File: src/rtl/riscv_ctrl_pkg.sv
// Shared types for the multi-cycle RISC-V main controller: opcodes, FSM states,
// fault codes and the ALUOp/JumpType encodings driven to the datapath.
package riscv_ctrl_pkg;

    typedef enum logic [6:0] {
        OP_LOAD   = 7'b0000011,
        OP_IMM    = 7'b0010011,
        OP_AUIPC  = 7'b0010111,
        OP_STORE  = 7'b0100011,
        OP_REG    = 7'b0110011,
        OP_LUI    = 7'b0110111,
        OP_BRANCH = 7'b1100011,
        OP_JALR   = 7'b1100111,
        OP_JAL    = 7'b1101111,
        OP_HALT   = 7'b1111111
    } opcode_t;

    typedef enum logic [2:0] {
        FETCH  = 3'd0,
        DECODE = 3'd1,
        EXEC   = 3'd2,
        MEM    = 3'd3,
        WB     = 3'd4,
        HALT   = 3'd5,
        TRAP   = 3'd6
    } state_t;

    typedef enum logic [1:0] {
        FAULT_NONE    = 2'b00,
        FAULT_ILLEGAL = 2'b01,
        FAULT_IMEM    = 2'b10,
        FAULT_DMEM    = 2'b11
    } fault_t;

    localparam logic [1:0] ALUOP_ADD    = 2'b00;
    localparam logic [1:0] ALUOP_BRANCH = 2'b01;
    localparam logic [1:0] ALUOP_FUNCT  = 2'b10;
    localparam logic [1:0] ALUOP_UPPER  = 2'b11;

    localparam logic [1:0] JT_NONE = 2'b00;
    localparam logic [1:0] JT_JAL  = 2'b01;
    localparam logic [1:0] JT_JALR = 2'b10;

    // HALT is not listed here: it is recognised separately before legality is checked.
    function automatic logic opcode_legal(input logic [6:0] op, input logic en_upper);
        logic ok;
        case (op)
            OP_REG, OP_IMM, OP_LOAD, OP_STORE,
            OP_BRANCH, OP_JAL, OP_JALR:        ok = 1'b1;
            OP_LUI, OP_AUIPC:                  ok = en_upper;
            default:                           ok = 1'b0;
        endcase
        return ok;
    endfunction

endpackage

File: src/rtl/multicycle_controller_if.sv
// Control bundle between the main controller (master) and the datapath/memory
// side (slave): opcode and memory handshakes in, control strobes out.
interface multicycle_controller_if;
    logic [6:0] Opcode;
    logic       imem_ready;
    logic       dmem_ready;
    logic       ImemReq;
    logic       IRWrite;
    logic       PCWrite;
    logic       ALUSrc;
    logic       MemtoReg;
    logic       RegWrite;
    logic       MemRead;
    logic       MemWrite;
    logic [1:0] ALUOp;
    logic       Branch;
    logic       Jump;
    logic [1:0] JumpType;
    logic       Halt;
    logic [1:0] Fault;
    logic [2:0] State;

    modport master (
        input  Opcode, imem_ready, dmem_ready,
        output ImemReq, IRWrite, PCWrite, ALUSrc, MemtoReg, RegWrite,
               MemRead, MemWrite, ALUOp, Branch, Jump, JumpType,
               Halt, Fault, State
    );

    modport slave (
        output Opcode, imem_ready, dmem_ready,
        input  ImemReq, IRWrite, PCWrite, ALUSrc, MemtoReg, RegWrite,
               MemRead, MemWrite, ALUOp, Branch, Jump, JumpType,
               Halt, Fault, State
    );
endinterface

File: src/rtl/ctrl_wait_timer.sv
// Saturating wait counter for memory handshakes. expired flags the last allowed
// waiting cycle, so the FSM leaves after exactly TIMEOUT_CYCLES unanswered cycles.
module ctrl_wait_timer #(
    parameter int TIMEOUT_CYCLES = 15,
    parameter int TIMEOUT_W      = 4
) (
    input  logic clk,
    input  logic reset,
    input  logic clear,
    input  logic run,
    output logic expired
);
    localparam int                   LAST   = (TIMEOUT_CYCLES > 0) ? TIMEOUT_CYCLES - 1 : 0;
    localparam logic [TIMEOUT_W-1:0] LAST_W = TIMEOUT_W'(LAST);
    localparam logic [TIMEOUT_W-1:0] SAT_W  = {TIMEOUT_W{1'b1}};

    logic [TIMEOUT_W-1:0] r_count;

    // Count waiting cycles; clear takes priority and the count never wraps.
    always_ff @(posedge clk) begin
        if (reset) begin
            r_count <= '0;
        end else if (clear) begin
            r_count <= '0;
        end else if (run && (r_count != SAT_W)) begin
            r_count <= r_count + TIMEOUT_W'(1);
        end else begin
            r_count <= r_count;
        end
    end

    assign expired = (TIMEOUT_CYCLES != 0) && run && (r_count >= LAST_W);

endmodule

File: src/rtl/multicycle_controller.sv
// Main FSM of the multi-cycle RISC-V core: FETCH/DECODE/EXEC/MEM/WB sequencing
// with bounded memory waits, and sticky HALT/TRAP states that report a fault.
module multicycle_controller
    import riscv_ctrl_pkg::*;
#(
    parameter int TIMEOUT_CYCLES = 15,
    parameter int TIMEOUT_W      = 4,
    parameter int EN_UPPER_IMM   = 1
) (
    input  logic                    clk,
    input  logic                    reset,
    multicycle_controller_if.master bus
);
    state_t     r_state;
    state_t     w_next_state;
    fault_t     r_fault;
    fault_t     w_next_fault;
    logic [6:0] r_op;

    logic w_run;
    logic w_ready;
    logic w_clear;
    logic w_expired;

    logic       w_imem_req, w_ir_write, w_pc_write, w_alu_src, w_mem_to_reg;
    logic       w_reg_write, w_mem_read, w_mem_write, w_branch, w_jump, w_halt;
    logic [1:0] w_alu_op, w_jump_type, w_fault;
    logic [2:0] w_state;

    assign w_ready = ((r_state == FETCH) && bus.imem_ready) ||
                     ((r_state == MEM)   && bus.dmem_ready);
    assign w_run   = ((r_state == FETCH) && !bus.imem_ready) ||
                     ((r_state == MEM)   && !bus.dmem_ready);
    assign w_clear = w_ready || (w_next_state != r_state);

    ctrl_wait_timer #(
        .TIMEOUT_CYCLES(TIMEOUT_CYCLES),
        .TIMEOUT_W     (TIMEOUT_W)
    ) u_timer (
        .clk    (clk),
        .reset  (reset),
        .clear  (w_clear),
        .run    (w_run),
        .expired(w_expired)
    );

    // State, fault and latched opcode registers.
    always_ff @(posedge clk) begin
        if (reset) begin
            r_state <= FETCH;
            r_fault <= FAULT_NONE;
            r_op    <= 7'd0;
        end else begin
            r_state <= w_next_state;
            r_fault <= w_next_fault;
            if (r_state == DECODE) begin
                r_op <= bus.Opcode;
            end
        end
    end

    // Next-state logic; a ready arriving in the expiry cycle wins over the timeout.
    always_comb begin
        w_next_state = r_state;
        w_next_fault = r_fault;
        case (r_state)
            FETCH: begin
                if (bus.imem_ready) begin
                    w_next_state = DECODE;
                end else if (w_expired) begin
                    w_next_state = TRAP;
                    w_next_fault = FAULT_IMEM;
                end else begin
                    w_next_state = FETCH;
                end
            end
            DECODE: begin
                if (bus.Opcode == OP_HALT) begin
                    w_next_state = HALT;
                end else if (!opcode_legal(bus.Opcode, EN_UPPER_IMM != 0)) begin
                    w_next_state = TRAP;
                    w_next_fault = FAULT_ILLEGAL;
                end else begin
                    w_next_state = EXEC;
                end
            end
            EXEC: begin
                case (r_op)
                    OP_LOAD, OP_STORE:                w_next_state = MEM;
                    OP_REG, OP_IMM, OP_LUI, OP_AUIPC: w_next_state = WB;
                    OP_BRANCH, OP_JAL, OP_JALR:       w_next_state = FETCH;
                    default: begin
                        w_next_state = TRAP;
                        w_next_fault = FAULT_ILLEGAL;
                    end
                endcase
            end
            MEM: begin
                if (bus.dmem_ready) begin
                    w_next_state = (r_op == OP_STORE) ? FETCH : WB;
                end else if (w_expired) begin
                    w_next_state = TRAP;
                    w_next_fault = FAULT_DMEM;
                end else begin
                    w_next_state = MEM;
                end
            end
            WB:      w_next_state = FETCH;
            HALT:    w_next_state = HALT;
            TRAP:    w_next_state = TRAP;
            default: w_next_state = TRAP;
        endcase
    end

    // Control outputs from state and latched opcode; forced quiet while reset is held.
    always_comb begin
        w_imem_req   = 1'b0;
        w_ir_write   = 1'b0;
        w_pc_write   = 1'b0;
        w_alu_src    = 1'b0;
        w_mem_to_reg = 1'b0;
        w_reg_write  = 1'b0;
        w_mem_read   = 1'b0;
        w_mem_write  = 1'b0;
        w_alu_op     = ALUOP_ADD;
        w_branch     = 1'b0;
        w_jump       = 1'b0;
        w_jump_type  = JT_NONE;
        w_halt       = 1'b0;
        w_fault      = 2'b00;
        w_state      = FETCH;
        if (reset) begin
            w_state = FETCH;
        end else begin
            w_state = r_state;
            w_fault = r_fault;
            case (r_state)
                FETCH: begin
                    w_imem_req = 1'b1;
                    w_ir_write = bus.imem_ready;
                end
                EXEC: begin
                    case (r_op)
                        OP_REG: w_alu_op = ALUOP_FUNCT;
                        OP_IMM: begin
                            w_alu_src = 1'b1;
                            w_alu_op  = ALUOP_FUNCT;
                        end
                        OP_LUI, OP_AUIPC: begin
                            w_alu_src = 1'b1;
                            w_alu_op  = ALUOP_UPPER;
                        end
                        OP_LOAD, OP_STORE: w_alu_src = 1'b1;
                        OP_BRANCH: begin
                            w_branch   = 1'b1;
                            w_alu_op   = ALUOP_BRANCH;
                            w_pc_write = 1'b1;
                        end
                        OP_JAL: begin
                            w_jump      = 1'b1;
                            w_jump_type = JT_JAL;
                            w_reg_write = 1'b1;
                            w_pc_write  = 1'b1;
                        end
                        OP_JALR: begin
                            w_alu_src   = 1'b1;
                            w_jump      = 1'b1;
                            w_jump_type = JT_JALR;
                            w_reg_write = 1'b1;
                            w_pc_write  = 1'b1;
                        end
                        default: w_alu_op = ALUOP_ADD;
                    endcase
                end
                MEM: begin
                    w_mem_read  = (r_op == OP_LOAD);
                    w_mem_write = (r_op == OP_STORE);
                    w_pc_write  = (r_op == OP_STORE) && bus.dmem_ready;
                end
                WB: begin
                    w_reg_write  = 1'b1;
                    w_pc_write   = 1'b1;
                    w_mem_to_reg = (r_op == OP_LOAD);
                end
                HALT:    w_halt = 1'b1;
                TRAP:    w_halt = 1'b1;
                default: w_halt = 1'b0;
            endcase
        end
    end

    assign bus.ImemReq  = w_imem_req;
    assign bus.IRWrite  = w_ir_write;
    assign bus.PCWrite  = w_pc_write;
    assign bus.ALUSrc   = w_alu_src;
    assign bus.MemtoReg = w_mem_to_reg;
    assign bus.RegWrite = w_reg_write;
    assign bus.MemRead  = w_mem_read;
    assign bus.MemWrite = w_mem_write;
    assign bus.ALUOp    = w_alu_op;
    assign bus.Branch   = w_branch;
    assign bus.Jump     = w_jump;
    assign bus.JumpType = w_jump_type;
    assign bus.Halt     = w_halt;
    assign bus.Fault    = w_fault;
    assign bus.State    = w_state;

endmodule

File: src/flat_wrapper.sv
// flat-port wrapper written by rule: the top's interface ports become plain ports
module multicycle_controller_flat import riscv_ctrl_pkg::*;
#(
    parameter int TIMEOUT_CYCLES = 15,
    parameter int TIMEOUT_W      = 4,
    parameter int EN_UPPER_IMM   = 1
)
  (clk, reset, bus_Opcode, bus_imem_ready, bus_dmem_ready, bus_ImemReq, bus_IRWrite, bus_PCWrite, bus_ALUSrc, bus_MemtoReg, bus_RegWrite, bus_MemRead, bus_MemWrite, bus_ALUOp, bus_Branch, bus_Jump, bus_JumpType, bus_Halt, bus_Fault, bus_State);
  multicycle_controller_if bus_i ();
  input  logic clk;
  input  logic reset;
  input wire logic [$bits(bus_i.Opcode)-1:0] bus_Opcode;
  input wire logic [$bits(bus_i.imem_ready)-1:0] bus_imem_ready;
  input wire logic [$bits(bus_i.dmem_ready)-1:0] bus_dmem_ready;
  output wire logic [$bits(bus_i.ImemReq)-1:0] bus_ImemReq;
  output wire logic [$bits(bus_i.IRWrite)-1:0] bus_IRWrite;
  output wire logic [$bits(bus_i.PCWrite)-1:0] bus_PCWrite;
  output wire logic [$bits(bus_i.ALUSrc)-1:0] bus_ALUSrc;
  output wire logic [$bits(bus_i.MemtoReg)-1:0] bus_MemtoReg;
  output wire logic [$bits(bus_i.RegWrite)-1:0] bus_RegWrite;
  output wire logic [$bits(bus_i.MemRead)-1:0] bus_MemRead;
  output wire logic [$bits(bus_i.MemWrite)-1:0] bus_MemWrite;
  output wire logic [$bits(bus_i.ALUOp)-1:0] bus_ALUOp;
  output wire logic [$bits(bus_i.Branch)-1:0] bus_Branch;
  output wire logic [$bits(bus_i.Jump)-1:0] bus_Jump;
  output wire logic [$bits(bus_i.JumpType)-1:0] bus_JumpType;
  output wire logic [$bits(bus_i.Halt)-1:0] bus_Halt;
  output wire logic [$bits(bus_i.Fault)-1:0] bus_Fault;
  output wire logic [$bits(bus_i.State)-1:0] bus_State;
  assign bus_i.Opcode = bus_Opcode;
  assign bus_i.imem_ready = bus_imem_ready;
  assign bus_i.dmem_ready = bus_dmem_ready;
  assign bus_ImemReq = bus_i.ImemReq;
  assign bus_IRWrite = bus_i.IRWrite;
  assign bus_PCWrite = bus_i.PCWrite;
  assign bus_ALUSrc = bus_i.ALUSrc;
  assign bus_MemtoReg = bus_i.MemtoReg;
  assign bus_RegWrite = bus_i.RegWrite;
  assign bus_MemRead = bus_i.MemRead;
  assign bus_MemWrite = bus_i.MemWrite;
  assign bus_ALUOp = bus_i.ALUOp;
  assign bus_Branch = bus_i.Branch;
  assign bus_Jump = bus_i.Jump;
  assign bus_JumpType = bus_i.JumpType;
  assign bus_Halt = bus_i.Halt;
  assign bus_Fault = bus_i.Fault;
  assign bus_State = bus_i.State;
  multicycle_controller #(.TIMEOUT_CYCLES(TIMEOUT_CYCLES), .TIMEOUT_W(TIMEOUT_W), .EN_UPPER_IMM(EN_UPPER_IMM)) u_core (.clk(clk), .reset(reset), .bus(bus_i));
endmodule
File: config.mk
export PLATFORM = ihp-sg13g2
export DESIGN_NAME = multicycle_controller_flat
export DESIGN_NICKNAME = d
export VERILOG_FILES = /design/src/rtl/riscv_ctrl_pkg.sv /design/src/rtl/multicycle_controller_if.sv /design/src/rtl/ctrl_wait_timer.sv /design/src/rtl/multicycle_controller.sv /design/src/flat_wrapper.sv
export SDC_FILE = /design/constraint.sdc
export NUM_CORES = 1
export LEC_CHECK = 0
export CORE_UTILIZATION = 48
export CTS_CLUSTER_SIZE = 5
export DETAILED_ROUTE_END_ITERATION = 7
export DONT_BUFFER_PORTS = 1
export SYNTH_ARGS = -nofsm -noshare
export SYNTH_HDL_FRONTEND = slang
export SYNTH_SLANG_ARGS = --single-unit
File: constraint.sdc
create_clock -name clk -period 1.6 [get_ports clk]
set_input_delay 0.16 -clock clk [delete_from_list [all_inputs] [get_ports clk]]
set_output_delay 0.16 -clock clk [all_outputs]
set_load 0.1 [all_outputs]
==> flow_summary.ini, run 1 <==
[timing]
worst_pin_slew_ns = 0.4173
period_share = 0.9264
setup_viol = 0
slew_headroom = 0.8336
rsz0062_at_grt = false
min_period_ns = 1.482
worst_clock_skew_ns = 0.004493
final_max_slew_viol_count = 0
hold_viol_final = 0
drv_fanout = 0
timing.fmax_mhz = 674.6

[power]
pwr-share-seq = 0.515
vdd_drop_max_mv = 2.951
switching_share = 0.3093
switchingPower_mw = 0.3770
combPwrFrac = 0.313
power.density_nw_per_um2 = 421.9
internal_power_mw = 0.8416
clockPowerShare = 0.172
p_leak_nw = 130.3

[min_path]
hold_path_class = in -> reg

[synthesis]
synthCells = 188
synthXorXnorAreaFrac = 0.006070
ys_seq_area_frac = 0.3278
synth_comb_area_leader = simple AND/OR/NAND/NOR gates
synth_mux_area_frac = 0.01518
yosysUniqueCellTypes = 34
synth.avg_cell_area_um2 = 12.72
synth_compound_area_frac = 0.1426
yosys_warnings = 1
ys.flop_type = dfrbpq_1
ys_ff_latch = 16
synth-simple-area-share = 0.4484
netlist_area_um2 = 2391

[routing]
drcViolationCount = 0
drtIter0Drc = 105
wirelength_um = 5196
detail-route-antenna-nets = 0
via_per_inst = 6.132
vias = 1398
first_pass_iters = 4
wire_per_inst_um = 22.79

[clock_network]
cts_tree = built
ctsResizeCount = 0
cts_hold_buf = 0
clk_latency_ns = 0.19
clk_pin_slew_ns = 0.04
cts_max_level = 2
numCtsBuffers = 5
cts_post_setup_buffers_inserted = 0
root_buffer = buf_4
cts.sinks = 16
cts_buffer_depth = 2

[floorplan]
taps = 0
ios = 31
dieArea_um2 = 11150
die_h_um = 105.6
die_x_um = 105.6
num_rows = 18
initial_core_util = 0.5015
core_area_um2 = 4768

[cells_and_area]
area_delta_synth_final_pct = 20.79
fin_area_um2 = 2889
nets = 241
final_core_util = 0.6058
diodes = 0
drive_gt1_frac = 0.1711

[placement]
portBuffers = 0
placement.cell_area_um2 = 2816
gp_congestion = 0.4994
hpwl_um = 4120

[critical_path]
startpoint_type = register
cp_data_required_time_ns = 1.44
critPathCaptureType = output pin
startpoint = u_core.r_state[1]
crit_chain = buf_1 -> nand2b_2 -> nor3_1 -> and3_1 -> a21o_2 -> buf_16
path_delay_family = simple AND/OR/NAND/NOR gates
crit_path_end = bus_PCWrite
reg2reg_to = u_core.r_fault[0]
r2r_setup_slack_ns = 0.27
r2r_start = u_core.r_state[1]
r2r_cells = 7
path_class = reg -> out
cp_slowest_cell = dfrbpq_1
worst-endpoint-arrival_ns = 1.32
cp.buffers_inverters = 2
max_stage_delay_ns = 0.25
cp_num_cells = 6
cp_max_fo = 8

[global_route]
grt_pass1_wl_um = 8589
overflow = 0
grt_use_total = 0.07052
grt_max_degree = 23
grt_pass1_vias = 1463
antenna_found_initial = 0

[job]
maxCapViolCount = 0

[run_status]
status = completed
## power by group through the flow
stage               Combinational (mW)  Sequential, mW  Clock [mW]
floorplan                        0.313           0.617           0
global placement                 0.370           0.630           0
detailed placement               0.377           0.632           0
CTS                              0.378           0.626       0.216
global route                     0.415           0.630       0.235
finish                           0.381           0.628       0.210
## cell usage after synthesis (2+ instances only)
cell type / count / area [um2]
and3_1: 2 / 25.40
nor3_1: 12 / 108.9
nor2_1: 18 / 130.6
nor2_2: 2 / 21.77
nand2b_1: 8 / 72.58
nor3_2: 3 / 48.99
nand4_1: 2 / 21.77
nor2b_1: 5 / 45.36
a22oi_1: 3 / 32.55
a21oi_1: 20 / 181.4
or3_1: 2 / 25.40
and2_1: 7 / 63.50
buf_2: 3 / 27.22
o21ai_1: 11 / 99.79
buf_1: 5 / 36.29
mux2_1: 2 / 36.29
nor4_1: 5 / 54.43
nand3_1: 5 / 45.36
inv_1: 9 / 48.99
or2_1: 2 / 18.14
nand3b_1: 4 / 50.80
nor4_2: 3 / 65.32
dfrbpq_1: 16 / 783.8
nand2_1: 29 / 210.5
## area by class of cell
type                    count  area (um2)
clock buffers               5       72.58
multi-input cells         153        1493
inverters                   9       48.99
repair buffers             29       373.8
flip-flops and latches     16       783.8
tie cells                  16       116.1
fillers                   268        1880
## cell usage in the layout (no fill, tap or decap), types with 3 or more instances in the layout
master	synthesis	routed
nand3b_1	4	4
nand2b_1	8	8
nor4_1	5	5
nor2b_1	5	5
nor2_1	18	17
and2_1	7	6
o21ai_1	11	11
nor2_2	2	3
a21oi_1	20	20
nand3_1	5	5
nor4_2	3	3
buf_2	3	6
nor3_1	12	9
nand2_1	29	29
buf_1	5	13
dfrbpq_1	16	16
tiehi	1	16
a22oi_1	3	3
buf_4	0	11
inv_1	9	9
nor3_2	3	6
## metal layers
metal / track usage / up-vias / wire length [um]
Metal5: 0 / - / 0
Metal4: 0.001771 / 0 / 168
Metal3: 0.1129 / 39 / 2468
Metal2: 0.1753 / 636 / 2559
Metal1: - / 723 / -
## cells by family after synthesis
family,count (synthesis)
AO/OA/AOI/OAI,36
XOR/XNOR,1
buffers and inverters,18
flip-flops,16
multiplexers,2
other,1
AND/OR/NAND/NOR,114
## how the worst min path moves through the flow
stage / start / endpoint / slack (ns) / cells after the start
5_1_grt: reset / u_core.r_op[6] / 0.01 / 1
3_3_place_gp: reset / u_core.r_op[5] / 0.23 / 1
3_5_place_dp: reset / u_core.r_op[6] / 0.23 / 1
2_1_floorplan: bus_Opcode[0] / u_core.r_op[0] / 0.27 / 2
4_1_cts: reset / u_core.r_op[6] / 0.02 / 1
6_report: reset / u_core.r_op[6] / 0.02 / 1
## flip-flops by register name, indices dropped and copies added, names as in the netlist
signal	count
u_core.r_fault	2
u_core.r_state	3
u_core.u_timer.r_count	4
u_core.r_op	7
## per-stage QoR
step           cells  TNS (ns)  total power [mW]  hold slack (ns)  setup WS, ns
5_1_grt          228         0             1.280          0.01309      0.008957
2_1_floorplan    203   -0.1605            0.9304           0.2658      -0.09499
3_5_place_dp     223         0             1.009           0.2282        0.2957
3_3_place_gp     223         0            0.9998           0.2291        0.3426
4_1_cts          228         0             1.220          0.02303        0.1263
6_report         228         0             1.219          0.02096        0.1177
Power figures use the tool's default switching activity.
==> run 2, diff against run 1 <==
--- a/config.mk
+++ b/config.mk
@@ -9,6 +9,7 @@
 export CTS_CLUSTER_SIZE = 5
 export DETAILED_ROUTE_END_ITERATION = 7
 export DONT_BUFFER_PORTS = 1
+export RECOVER_POWER = 100
 export SYNTH_ARGS = -nofsm -noshare
 export SYNTH_HDL_FRONTEND = slang
 export SYNTH_SLANG_ARGS = --single-unit
==> flow_summary.ini, run 2 (same netlist as run 1, synthesis figures left out) <==
[critical_path]
worst-endpoint-arrival_ns = 1.32
r2r_start = u_core.r_op[5]
startpoint_type = register
path_class = reg -> out
cp_data_required_time_ns = 1.44
path_delay_family = simple AND/OR/NAND/NOR gates
startpoint = u_core.r_state[1]
cp_max_fo = 8
cp.buffers_inverters = 2
max_stage_delay_ns = 0.25
crit_chain = buf_1 -> nand2b_2 -> nor3_1 -> and3_1 -> a21o_2 -> buf_8
cp_slowest_cell = dfrbpq_1
critPathCaptureType = output pin

[routing]
detail-route-antenna-nets = 0
drcViolationCount = 0
first_pass_iters = 4
wirelength_um = 5174
drtIter0Drc = 116
wire_per_inst_um = 22.69
via_per_inst = 6.202
vias = 1414

[timing]
slew_headroom = 0.8321
rsz0062_at_grt = false
worst_pin_slew_ns = 0.4211
min_period_ns = 1.476
setup_viol = 0
drv_fanout = 0
worst_clock_skew_ns = 0.005802
final_max_slew_viol_count = 0
hold_viol_final = 0
period_share = 0.9222
timing.fmax_mhz = 677.7

[power]
power.density_nw_per_um2 = 431.4
total_power_mw = 1.205
p_leak_nw = 132.9
vdd_drop_max_mv = 2.973

[cells_and_area]
diodes = 0
final_cell_mix = nand2_1 (29), a21oi_1 (20), nor2_1 (18)
fin_area_um2 = 2792
area_delta_synth_final_pct = 16.77
reg_top3 = u_core.r_op: 7 flops, u_core.u_timer.r_count: 4 flops, u_core.r_state: 3 flops
drive_gt1_frac = 0.1447
registers.top_by_ff_count = u_core.r_op
nets = 241
largest_reg_flops = 7
final_common_cell = nand2_1

[placement]
hpwl_um = 4120
portBuffers = 0
gp_congestion = 0.4994
placement.cell_area_um2 = 2816

[clock_network]
cts_buffer_depth = 2
cts_max_level = 2
numCtsBuffers = 5
cts_post_setup_buffers_inserted = 0
ctsResizeCount = 0
root_buffer = buf_4
clk_pin_slew_ns = 0.04
cts_hold_buf = 0
cts.sinks = 16
clk_latency_ns = 0.19
cts_tree = built

[run_status]
status = completed

[global_route]
grt_pass1_vias = 1463
antenna_found_initial = 0
overflow = 0
grt_use_total = 0.07052
grt_pass1_wl_um = 8589
grt_max_degree = 23

[floorplan]
taps = 0
core_area_um2 = 4768
dieArea_um2 = 11150
ios = 31
num_rows = 18
die_h_um = 105.6
die_x_um = 105.6
initial_core_util = 0.5015

[job]
maxCapViolCount = 0

[min_path]
worstHoldStart = reset
hold_path_class = in -> reg
==> run 2: changes by cell type in the layout (fill, tap and decap cells not counted), moves of 3 or more <==
cell,previous run,this run
buf_2,6,10
nor3_2,6,3
nor3_1,9,12
buf_4,11,7
==> run 2: stage by stage <==
| step | worst slack (ns) | hold slack, ns | cells | util | TNS [ns] |
|---|---|---|---|---|---|
| after floorplan | -0.09499 | 0.2658 | 203 | - | -0.1605 |
| after global placement | 0.3426 | 0.2291 | 223 | 0.5906 | 0 |
| after detailed placement | 0.2957 | 0.2282 | 223 | 0.5906 | 0 |
| after CTS | 0.1263 | 0.02303 | 228 | 0.6058 | 0 |
| after global routing | 0.01853 | 0.01221 | 228 | 0.5856 | 0 |
| final | 0.1244 | 0.02213 | 228 | 0.5856 | 0 |
==> run 2: final timing paths <==
kind | endpoint | slack (ns) | cells after the start
setup / recovery | bus_PCWrite | 0.12 | 6
hold / removal | u_core.r_op[6] | 0.02 | 1
setup reg to reg | u_core.u_timer.r_count[1] | 0.19 | 6
hold reg to reg | u_core.r_op[0] | 0.31 | 2
==> run 2: area by class of cell <==
| cell class | instances | area, um2 |
|---|---|---|
| flip-flops and latches | 16 | 783.8 |
| clock buffers | 5 | 72.58 |
| tie cells | 16 | 116.1 |
| fillers | 279 | 1976 |
| multi-input cells | 153 | 1457 |
| inverters | 9 | 48.99 |
| repair buffers | 29 | 313.9 |
==> run 2: report_power, final <==
group,switching (mW),internal (mW)
Sequential,0.0346,0.592
Combinational,0.242,0.126
Clock,0.0956,0.114
Total,0.372,0.832
==> run 2: routing by layer <==
metal / wire, um / track usage / share of wire / vias up
Metal3: 2446 / 0.1129 / 0.47 / 38
Metal4: 154 / 0.001771 / 0.030 / 0
Metal1: - / - / - / 721
Metal5: 0 / 0 / 0 / -
Metal2: 2573 / 0.1753 / 0.50 / 655
